<file path="src/rtl/pipelined_addsub_pkg.sv">
// Shared ALU constants for the pipelined adder/subtractor.
// Mode encodings, default width and the slice-geometry check.
package pipelined_addsub_pkg;

    localparam logic ADD       = 1'b0;
    localparam logic SUB       = 1'b1;
    localparam int   DEFAULT_N = 8;

    // The carry chain must split into equal, non-empty ripple slices.
    function automatic bit stages_ok(input int n, input int stages);
        return (stages >= 1) && (stages <= n) && ((n % stages) == 0);
    endfunction

endpackage

</file>
<file path="src/rtl/rca_slice.sv">
// W-bit ripple-carry slice; also exposes the carry into its MSB for overflow.
// Latency: combinational.
// Backpressure: none, pure datapath.
module rca_slice #(
    parameter int W = 4
) (
    input  logic [W-1:0] a,
    input  logic [W-1:0] b,
    input  logic         cin,
    output logic [W-1:0] s,
    output logic         cout,
    output logic         c_msb_in
);

    always_comb begin : ripple
        logic [W:0] c;
        c    = '0;
        s    = '0;
        c[0] = cin;
        for (int i = 0; i < W; i++) begin
            s[i]   = a[i] ^ b[i] ^ c[i];
            c[i+1] = (a[i] & b[i]) | (c[i] & (a[i] ^ b[i]));
        end
        cout     = c[W];
        c_msb_in = c[W-1];
    end

endmodule

</file>
<file path="src/rtl/pipelined_addsub.sv">
// Pipelined N-bit add/sub with flags; carry chain cut into STAGES registered slices.
// Latency: STAGES cycles from input transfer to out_valid.
// Backpressure: one global advance enable; a stalled output freezes every stage and drops in_ready.
module pipelined_addsub
    import pipelined_addsub_pkg::*;
#(
    parameter int N      = DEFAULT_N,
    parameter int STAGES = 2
) (
    input  logic         clk,
    input  logic         rst_n,
    input  logic         in_valid,
    output logic         in_ready,
    input  logic [N-1:0] a,
    input  logic [N-1:0] b,
    input  logic         cin,
    input  logic         sub,
    output logic         out_valid,
    input  logic         out_ready,
    output logic [N-1:0] sum,
    output logic         cout,
    output logic         ovf,
    output logic         zero
);

    localparam int W = N / STAGES;

    if (!stages_ok(N, STAGES)) begin : g_cfg_err
        $error("pipelined_addsub: N=%0d cannot be cut into %0d equal slices", N, STAGES);
    end

    logic         adv;
    logic [N-1:0] b_eff;
    logic         cin_eff;

    assign adv      = !out_valid || out_ready;
    assign in_ready = adv;

    // Subtract as a + ~b + !cin so the chain carry doubles as "no borrow".
    assign b_eff   = (sub == ADD) ? b : ~b;
    assign cin_eff = (sub == SUB) ? ~cin : cin;

    for (genvar k = 0; k < STAGES; k++) begin : g_stg
        localparam int LO  = k * W;
        localparam int REM = N - LO;

        logic [REM-1:0]  a_cur;
        logic [REM-1:0]  b_cur;
        logic            c_cur;
        logic            v_cur;
        logic [LO+W-1:0] s_next;
        logic [W-1:0]    s_w;
        logic            c_w;
        logic            c_msb;
        logic [LO+W-1:0] s_q;
        logic            c_q;
        logic            v_q;

        if (k == 0) begin : g_first
            assign a_cur  = a;
            assign b_cur  = b_eff;
            assign c_cur  = cin_eff;
            assign v_cur  = in_valid;
            assign s_next = s_w;
        end else begin : g_next
            assign a_cur  = g_stg[k-1].g_fwd.a_q;
            assign b_cur  = g_stg[k-1].g_fwd.b_q;
            assign c_cur  = g_stg[k-1].c_q;
            assign v_cur  = g_stg[k-1].v_q;
            assign s_next = {s_w, g_stg[k-1].s_q};
        end

        rca_slice #(.W(W)) u_slice (
            .a        (a_cur[W-1:0]),
            .b        (b_cur[W-1:0]),
            .cin      (c_cur),
            .s        (s_w),
            .cout     (c_w),
            .c_msb_in (c_msb)
        );

        // Data only loads with a real operation, so bubbles leave the last result in place.
        always_ff @(posedge clk or negedge rst_n) begin
            if (!rst_n) begin
                v_q <= 1'b0;
                s_q <= '0;
                c_q <= 1'b0;
            end else if (adv) begin
                v_q <= v_cur;
                if (v_cur) begin
                    s_q <= s_next;
                    c_q <= c_w;
                end
            end
        end

        if (k < STAGES - 1) begin : g_fwd
            logic [REM-W-1:0] a_q;
            logic [REM-W-1:0] b_q;
            logic             unused_c_msb;

            assign unused_c_msb = c_msb;

            always_ff @(posedge clk or negedge rst_n) begin
                if (!rst_n) begin
                    a_q <= '0;
                    b_q <= '0;
                end else if (adv && v_cur) begin
                    a_q <= a_cur[REM-1:W];
                    b_q <= b_cur[REM-1:W];
                end
            end
        end else begin : g_last
            logic ovf_q;
            logic zero_q;

            always_ff @(posedge clk or negedge rst_n) begin
                if (!rst_n) begin
                    ovf_q  <= 1'b0;
                    zero_q <= 1'b0;
                end else if (adv && v_cur) begin
                    ovf_q  <= c_msb ^ c_w;
                    zero_q <= (s_next == '0);
                end
            end
        end
    end

    assign out_valid = g_stg[STAGES-1].v_q;
    assign sum       = g_stg[STAGES-1].s_q;
    assign cout      = g_stg[STAGES-1].c_q;
    assign ovf       = g_stg[STAGES-1].g_last.ovf_q;
    assign zero      = g_stg[STAGES-1].g_last.zero_q;

endmodule

</file>
<file path="config.mk">
export PLATFORM = asap7
export DESIGN_NAME = pipelined_addsub
export DESIGN_NICKNAME = d
export VERILOG_FILES = /design/src/rtl/pipelined_addsub_pkg.sv /design/src/rtl/rca_slice.sv /design/src/rtl/pipelined_addsub.sv
export SDC_FILE = /design/constraint.sdc
export NUM_CORES = 1
export LEC_CHECK = 0
export ABC_AREA = 1
export BUFFER_PORTS_ARGS = -buffer_cell BUFx2_ASAP7_75t_R
export CORE_MARGIN = 1.2
export CORE_UTILIZATION = 40
export CORNER = BC
export DETAILED_ROUTE_END_ITERATION = 10
export PLACE_DENSITY = 0.65
export SYNTH_ARGS = -nofsm -noshare
export SYNTH_HDL_FRONTEND = slang
export SYNTH_HIERARCHICAL = 1
export SYNTH_MINIMUM_KEEP_SIZE = 0
export SYNTH_SLANG_ARGS = --single-unit
</file>
<file path="constraint.sdc">
# times in ps, capacitances in fF
create_clock -name clk -period 278 [get_ports clk]
set_input_delay 27.8 -clock clk [delete_from_list [all_inputs] [get_ports clk]]
set_output_delay 27.8 -clock clk [all_outputs]
set_load 5 [all_outputs]
</file>
==> results.md, run 1 <==
* Via count of the first global-routing pass at ~1.2k
* Simple-gate area share of the yosys netlist at between 10% and 20%
* Min-delay src: b[6]
* R2R cell count at 13
* Power per cell area at around 21000 nW/um2
* GRT Total Usage at ~4.2%
* Crit path to: zero
* M2 Wirelength at 135 um
* Area grow syn2layout at 23.6%
* Layout cell share with drive strength beyond 1 at 37.4%
* Final net count at 245
* CP Max Fanout at 2
* Filler instances at between 200 and 300
* Iteration-0 DRC Markers at 30
* First-pass GRT wire length at roughly 550 um
* Post-synthesis compound-gate area fraction at around 15%
* WP depth at 13
* Static leakage at approximately 0.013 uW
* Total number of vias at 1252
* Cell family with most CP delay: adder cells
* Worst Setup SP: g_stg[0].g_fwd.a_q[0]
* Syn Inst Count at 150
* Total CTS buffers at 3
* Fin Hold WS at about 7.3 ps
* Largest family of logic cells by synthesized area: compound AO/OA/AOI/OAI gates
* Hold Crit Class: in2reg
* Clock buffer depth at 2
* Final number of hold-violating endpoints at 0
* Slew @ Worst Pin at approximately 100 ps
* CTS clock-pin slew for the worst setup and hold paths at 32 ps
* Critical path class: reg2reg
* Final WL at 312 um
* CTS sink cnt at 26
* Yosys reg bits at 26
* M3 WL at roughly 140 um
* Most frequent cells in the layout: 42 x BUFx2, 26 x DFFASRHQNx1, 26 x TIEHIx1
* # H-tree levels at 1
* Core ar. at ~54 um2
* Die height at 9.89 um
* Reg-to-reg startpoint: g_stg[0].g_fwd.a_q[0]
* M4 Routed Length at approximately 23 um
* Post-DP Area at approximately 27 um2
* # port buffers at 34
* Starting Density at 41.6%
* Root buffer cell: BUFx2
* Status: completed
* Max-slew headroom at between 60% and 70%
* WL/cell at about 1.2 um
* CP cell instances: INVx1 > FAx1 > INVx3 > FAx1 > INVx3 > FAx1 > INVx3 > FAx1 > INVx3 > NOR2x1 > AND2x2 > NAND2x1 > OAI21x1
* Drt via density at roughly 4.7
* Ys async rst share at 100%
* Startpoint types: register
* Max incr delay on CP at approximately 50 ps
* Fmax achieved at between 3000 and 4000 MHz
* Unrepaired setup endpoints after global routing: no
* DP HPWL at approximately 270 um
* Buf/Inv on CP at 5
* Post-synthesis xor/xnor area fraction at a little over 7%
* Floorplan row count at 27
* Final Cycle Share at a little over nine tenths
* TritonCTS clock tree: done
* CP arrival at around 290 ps
* Diode count at 0
* Worst path slowest cell: DFFASRHQNx1
* Die Span X at slightly below 10 um
* Final min period at ~260 ps
* Total chip power at about 580 uW
* Clk Latency, worst-skew pair at around 37 ps
* R2R Setup Slk at about 16 ps
* Most common cell after layout, fill and taps aside: BUFx2
* Synth unique cells at 21
* Mapped Area at approximately 22 um2
* Final Cell Area at ~28 um2
* Largest net degree at the start of global routing at 27
* CP Capture Type: register
* Final Skew at ~3.3 ps
* Adder-cell share of the synthesized area at about 7.3%
* Grt total ovfl at 0
* Final Wtd Congestion at between 0.5 and 0.6
* Register area share after synthesis at a little over two fifths
* Worst VDD drop at approximately 0.0039 V
* Setup-failing EPs final at 0
* Post-CTS sizing at 0
* Fin. max-slew vios at 0
* Setup TNS Final at 0 ps
* IO Count at 35
* DRC violations left at 0
* DR pass1 iterations at 3
* Top FF cell, synth: DFFASRHQNx1
* Die area at 97.9 um2
* Critical Path RT at 302 ps
* Syn avg cell area at ~0.15 um2
* Max-Cap Viols at 0
* Synthesis Warnings at 34
* R2R Path End: zero
* Number of nets with antenna violations after detailed routing at 0
## worst min path at each step
stage,to,slack [ps],depth (start not counted)
after CTS,g_stg[0].g_fwd.a_q[2],0.02,3
after global placement,g_stg[0].g_fwd.a_q[0],38,1
after detailed placement,g_stg[0].c_q,38,1
after floorplan,cout,11,0
after global routing,g_stg[0].g_fwd.b_q[2],6,3
final,g_stg[0].g_fwd.b_q[2],7,3
## area by class of cell
| class | count | area (um2) | area share (%) |
|---|---|---|---|
| flip-flops and latches | 26 | 9.86 | 35.5 |
| well taps | 54 | 1.57 | 5.67 |
| tie cells | 26 | 1.14 | 4.10 |
| clock buffers | 4 | 0.394 | 1.42 |
| inverters | 40 | 2.23 | 8.04 |
| multi-input cells | 78 | 9.64 | 34.7 |
| repair buffers | 40 | 2.93 | 10.6 |
## logic make-up (layout without fill, tap and decap cells)
logic type | Yosys count | after routing
and+or+nand+nor | 31 | 31
AOI/OAI and AO/OA | 29 | 29
buffers and inverters | 45 | 84
adders and majority gates | 8 | 8
DFF | 26 | 26
other | 1 | 26
xor gates and xnor gates | 10 | 10
## stage by stage
stage                     cells  util [%]  setup WS (ps)
after floorplan             175         -           29.5
after global placement      259      50.1           25.8
after detailed placement    259      50.1           20.9
after CTS                   264      50.9           15.1
after global routing        268      51.5           4.63
final                       268      51.5           16.4
## report_power, final
group          internal [uW]  switching, uW
Clock                   31.1           42.7
Sequential               182           31.8
Combinational            110            179
Total                    324            253
## worst reg2reg max path, delay by kind of cell, from the launching register on
kind,cells,stage delay (ps)
buffers and inverters,5,49
and+or+nand+nor,3,30
DFF,1,50
adders and majority gates,4,111
AOI/OAI and AO/OA,1,9
## sequential cells by signal, summed over array words and instances (netlist names)
name,cells
g_stg.g_fwd.b_q,4
sum,8
cout,1
g_stg.s_q,4
ovf,1
g_stg.v_q,1
g_stg.c_q,1
out_valid,1
g_stg.g_fwd.a_q,4
zero,1
## routing by layer
| metal | global-route usage (%) | up-vias | part of all wire, % |
|---|---|---|---|
| M6 | 0 | 0 | 0 |
| M1 | - | 519 | - |
| M7 | 0 | - | 0 |
| M2 | 9.75 | 667 | 43 |
| M4 | 1.56 | 10 | 7.4 |
| M3 | 7.92 | 56 | 46 |
| M5 | 1.41 | 0 | 2.9 |
## Yosys cell counts (3+ instances only)
master | n | area (um2)
NOR2x1 | 4 | 0.350
DFFASRHQNx1 | 26 | 9.86
NOR2x2 | 7 | 1.02
OAI21x1 | 19 | 2.22
NAND2x1 | 19 | 1.66
FAx1 | 8 | 1.63
XNOR2x2 | 5 | 0.802
AO21x1 | 3 | 0.262
INVx1 | 23 | 1.01
AOI21x1 | 6 | 0.700
XOR2x2 | 5 | 0.802
INVx3 | 16 | 1.17
## what timing repair did
action | in CTS | in global routing
setup buffers | 0 | 0
hold buffers | 1 | 4
hold endpoints to repair | 7 | 4
Power figures use the tool's default switching activity.
==> run 2, diff against run 1 <==
--- a/config.mk
+++ b/config.mk
@@ -8,10 +8,10 @@
 export ABC_AREA = 1
 export BUFFER_PORTS_ARGS = -buffer_cell BUFx2_ASAP7_75t_R
 export CORE_MARGIN = 1.2
-export CORE_UTILIZATION = 40
+export CORE_UTILIZATION = 55
 export CORNER = BC
 export DETAILED_ROUTE_END_ITERATION = 10
-export PLACE_DENSITY = 0.65
+export PLACE_DENSITY = 0.84
 export SYNTH_ARGS = -nofsm -noshare
 export SYNTH_HDL_FRONTEND = slang
 export SYNTH_HIERARCHICAL = 1
==> run 2 against run 1 <==
Power is 3.5% lower; highest routed layer unchanged; critical path depth stayed put; first-iteration DRC count is 83% higher; die area is 21% lower; fmax is 1.1% higher; combinational power hardly changed; final cell count is 4.9% lower; global-route usage is 1.3 points higher; setup slack better by 2.8 ps; non-clock buffer count is 4 lower; design area is 2.5% lower; sequential share of layout area is 0.92 points higher.
==> results.md, run 2 (synthesis results as in run 1) <==
* First-pass GRT wire length at 566 um
* Die Span X at slightly below 9 um
* Via count of the first global-routing pass at 1363
* Max incr delay on CP at ~49 ps
* Starting Density at between 50% and 60%
* Seq pwr share at between 30% and 40%
* Slew @ Worst Pin at ~100 ps
* Buf/Inv on CP at 5
* Number of nets with antenna violations after detailed routing at 0
* Die area at between 70 and 80 um2
* Power per cell area at roughly 21000 nW/um2
* DR pass1 iterations at 3
* Switching Share at 44.9%
* Final min period at between 200 and 300 ps
* Final WL at about 300 um
* Iteration-0 DRC Markers at 55
* GRT Total Usage at 5.52%
* Total CTS buffers at 3
* Cell family with most CP delay: adder cells
* CP Max Fanout at 2
* CP Capture Type: register
* CP cell instances: INVx1 > FAx1 > INVx3 > FAx1 > INVx3 > FAx1 > INVx3 > FAx1 > INVx3 > NOR2x1 > AND2x2 > NAND2x1 > OAI21x1
* Post-CTS sizing at 0
* Switching power at ~250 uW
* Area grow syn2layout at 20.5%
* TritonCTS clock tree: done
* Status: completed
* Filler instances at 211
* Fin Hold WS at roughly 1.9 ps
* Comb pwr share at between 50% and 60%
* DRC violations left at 0
* Clk network pwr share at 9.8%
* DP HPWL at ~270 um
* Critical Path RT at slightly above 300 ps
* Hold Crit Class: in2reg
* Max-Cap Viols at 0
* Critical path class: reg2reg
* Pint at around 310 uW
* # H-tree levels at 1
* Most frequent cells in the layout: 38 x BUFx2, 26 x DFFASRHQNx1, 26 x TIEHIx1
* Final net count at ~240
* Setup-failing EPs final at 0
* CTS clock-pin slew for the worst setup and hold paths at ~31 ps
* Final Skew at ~3.6 ps
* Final number of hold-violating endpoints at 0
* WL/cell at between 1 and 1.5 um
* R2R Setup Slk at a little under 20 ps
* Max-slew headroom at between 60% and 70%
* IO Count at 35
* Post-CTS Setup Bufs at 0
* Worst VDD drop at 0.00560 V
* Grt total ovfl at 0
* Final Wtd Congestion at just under 0.5
* Fin. max-slew vios at 0
* Floorplan row count at 23
* Static leakage at 0.0126 uW
* # port buffers at 34
* Root buffer cell: BUFx2
* Startpoint types: register
* CP arrival at around 280 ps
* Fin util at between 60% and 70%
* Most common cell after layout, fill and taps aside: BUFx2
* CTS sink cnt at 26
* Setup TNS Final at 0 ps
* Largest net degree at the start of global routing at 27
* Core ar. at approximately 39 um2
* Clock buffer depth at 2
* Diode count at 0
* Number of flip-flops in the largest register at 8
* Fmax achieved at a little under 4000 MHz
* Post-CTS Hold Fix Bufs at 1
* Layout cell share with drive strength beyond 1 at between 30% and 40%
* Final Cycle Share at between 90 and 100%
* Worst path slowest cell: DFFASRHQNx1
* Clk Latency, worst-skew pair at roughly 36 ps
* Drt via density at about 5
* Total number of vias at about 1.2k
* Unrepaired setup endpoints after global routing: no
* Die height at 8.79 um
[run 2: power groups by stage]
stage	clock [uW]	sequential [uW]	combinational [uW]
floorplan	0	215	246
global placement	0	217	287
detailed placement	0	219	291
CTS	54.5	214	291
global route	57.6	217	305
finish	54.2	214	288
[run 2: metal layers]
metal	global-route usage [%]	up-vias	wire length, um
M1	-	509	-
M6	0	0	0
M4	2.08	14	27
M3	11.3	55	153
M5	2.39	0	13
M7	0	-	0
M2	11.2	668	109
[run 2: path summary, 6_finish.rpt]
| path | startpoint | to | depth (start not counted) |
|---|---|---|---|
| worst min-delay path | a[6] | g_stg[0].g_fwd.a_q[2] | 3 |
| max in group asynchronous | rst_n | sum[4] | 2 |
| min in group asynchronous | rst_n | cout | 2 |
| worst max-delay path | g_stg[0].g_fwd.a_q[0] | zero | 13 |
| worst max register to register | g_stg[0].g_fwd.a_q[0] | zero | 13 |
| worst min register to register | sum[7] | sum[7] | 1 |
[run 2: layout make-up]
type                    instances  area (um2)  share of cell area, %
inverters                      40        2.23                   8.24
tie cells                      26        1.14                   4.20
multi-input cells              78        9.64                   35.6
flip-flops and latches         26        9.86                   36.4
well taps                      46        1.34                   4.96
clock buffers                   3       0.219                  0.808
repair buffers                 36        2.64                   9.75
[run 2: worst min-delay path, cell delays in order]
cell	delay (ps)
BUFx2	11
NAND2x1	9
OAI21x1	6
[run 2: through the flow]
stage | cells | setup slack [ps] | cell area [um2] | total power [uW]
2_1_floorplan | 175 | 29.5 | 23.5 | 460
3_3_place_gp | 251 | 26.6 | 26.8 | 504
3_5_place_dp | 251 | 21.1 | 26.8 | 510
4_1_cts | 255 | 18.0 | 27.1 | 560
5_1_grt | 255 | 8.70 | 27.1 | 579
6_report | 255 | 19.2 | 27.1 | 556
==> run 3, diff against run 2 <==
==> constraint.sdc (replaced) <==
# times in ps, capacitances in fF
create_clock -name clk -period 270 [get_ports clk]
set_input_delay 27 -clock clk [delete_from_list [all_inputs] [get_ports clk]]
set_output_delay 27 -clock clk [all_outputs]
set_load 5 [all_outputs]
==> run 3 against run 2 <==
Hold slack improved by 5.1 ps; sequential cell count unchanged; count of clock-buffer cells in the layout increased by 1; first-iteration DRC count decreased by 40%; critical path depth stayed put; global-route usage decreased by 0.12 points; utilization is 1.6 points higher; clock skew down 0.28 ps; critical path type unchanged; critical endpoint unchanged.
==> results.md, run 3 (synthesis results as in run 1) <==
* WL/cell at 1.14 um
* CTS clock-pin slew for the worst setup and hold paths at between 30 and 40 ps
* Starting Density at between 50 and 60%
* Slew @ Worst Pin at about 100 ps
* TritonCTS clock tree: done
* Final number of hold-violating endpoints at 0
* Final min period at roughly 260 ps
* Final Cycle Share at 95.0%
* Status: completed
* Largest net degree at the start of global routing at 27
* Startpoint types: register
* Number of flip-flops in the largest register at 8
* Final net count at 247
* Reg area at between 9 and 10 um2
* Post-CTS sizing at 0
* CP Max Fanout at 2
* Setup-failing EPs final at 0
* First-pass GRT wire length at ~550 um
* Number of nets with antenna violations after detailed routing at 0
* Final Wtd Congestion at 0.480
* Max-Cap Viols at 0
* IO Count at 35
* Die area at 77.2 um2
* DR pass1 iterations at 3
* DRC violations left at 0
* Post-DP Area at 26.8 um2
* Total number of vias at 1294
* CP arrival at between 200 and 300 ps
* Power per cell area at ~21000 nW/um2
* Critical path class: reg2reg
* Clk Latency, worst-skew pair at between 30 and 40 ps
* Grt total ovfl at 0
* Root buffer cell: BUFx2
* Die Span X at approximately 8.8 um
* Pint at 336 uW
* # H-tree levels at 1
* Multi-input logic area at 9.64 um2
* Fmax achieved at around 3900 MHz
* Final Cell Area at roughly 28 um2
* Filler instances at around 220
* Fin util at between 70% and 80%
* GRT Total Usage at under 10%
* Clk network pwr share at 12.5%
* Via count of the first global-routing pass at ~1.3k
* Core ar. at 39.2 um2
* Critical Path RT at 296 ps
* Iteration-0 DRC Markers at 33
* Max-slew headroom at about two thirds
* Comb pwr share at 50.6%
* R2R cell count at 13
* Final Skew at around 3.4 ps
* DP HPWL at around 260 um
* Final WL at approximately 300 um
* CTS sink cnt at 26
* Hold Crit Class: in2reg
* Hold Path Cell Cnt at 3
* Layout cell share with drive strength beyond 1 at around 38%
* Static leakage at 0.0130 uW
* Most common cell after layout, fill and taps aside: BUFx2
* Drt via density at about 5
* Switching Share at between 40% and 50%
* CP Capture Type: register
* # port buffers at 34
* Clock buffer depth at 2
* Floorplan row count at 23
* Most frequent cells in the layout: 42 x BUFx2, 26 x DFFASRHQNx1, 26 x TIEHIx1
* Total CTS buffers at 3
* Switching power at roughly 260 uW
* Fin. max-slew vios at 0
* Diode count at 0
* Worst VDD drop at 0.00617 V
* Die height at 8.79 um
* Seq pwr share at 36.8%
* Area grow syn2layout at 23.4%
## run 3: changes by cell type in the layout (fill, tap and decap cells not counted)
cell / previous run / this run
BUFx2: 38 / 42
BUFx8: 0 / 1
BUFx3: 1 / 3
## run 3: cell type report
| cell class | count | share of cell area, % |
|---|---|---|
| Inverter | 40 | 8.05 |
| Sequential cell | 26 | 35.6 |
| Multi-Input combinational cell | 78 | 34.8 |
| Tap cell | 46 | 4.84 |
| Tie cell | 26 | 4.11 |
| Clock buffer | 4 | 1.42 |
| Timing Repair Buffer | 42 | 11.2 |
## run 3: timing repair
action | in CTS | in global routing
setup endpoints to repair | 0 | 1
setup buffers | 0 | 2
hold endpoints to repair | 29 | 1
hold buffers | 4 | 1
## run 3: critical path, stage by stage (launching register included)
cell         delay, ps
DFFASRHQNx1         47
INVx1               12
FAx1                25
INVx3                8
FAx1                22
INVx3                8
FAx1                22
INVx3               11
FAx1                43
INVx3                9
NOR2x1               8
AND2x2              15
NAND2x1              7
OAI21x1              9
## run 3: metal layers
layer	part of all wire, %	global-route usage [%]	wire length [um]
M2	36	10.6	107
M6	0	0	0
M5	5.4	2.61	16
M7	0	0	0
M3	49	11.1	148
M4	8.7	2.08	26
## run 3: worst paths after layout
check	start	to	slack, ps
min reg2reg	sum[7]	sum[7]	39
max in group asynchronous	rst_n	g_stg[0].g_fwd.b_q[2]	243
min	in_valid	g_stg[0].g_fwd.b_q[0]	7
min in group asynchronous	rst_n	cout	8
max	g_stg[0].g_fwd.b_q[0]	zero	13
max reg2reg	g_stg[0].g_fwd.b_q[0]	zero	13
## run 3: stage by stage
step / setup TNS, ps / hold slack [ps] / power (uW) / setup WS [ps] / std cells
finish: 0 / 7.00 / 595 / 13.5 / 262
global route: -0.151 / 5.42 / 622 / -0.151 / 262
CTS: 0 / 0.177 / 597 / 6.81 / 259
detailed placement: 0 / 38.3 / 524 / 12.2 / 251
global placement: 0 / 37.7 / 519 / 18.6 / 251
floorplan: 0 / 10.1 / 474 / 21.5 / 175
## run 3: power groups by stage
stage | Sequential, uW | Combinational [uW] | Clock [uW]
finish | 219 | 302 | 74.6
floorplan | 221 | 253 | 0
global route | 223 | 319 | 80.1
CTS | 221 | 301 | 75.5
global placement | 224 | 296 | 0
detailed placement | 225 | 300 | 0
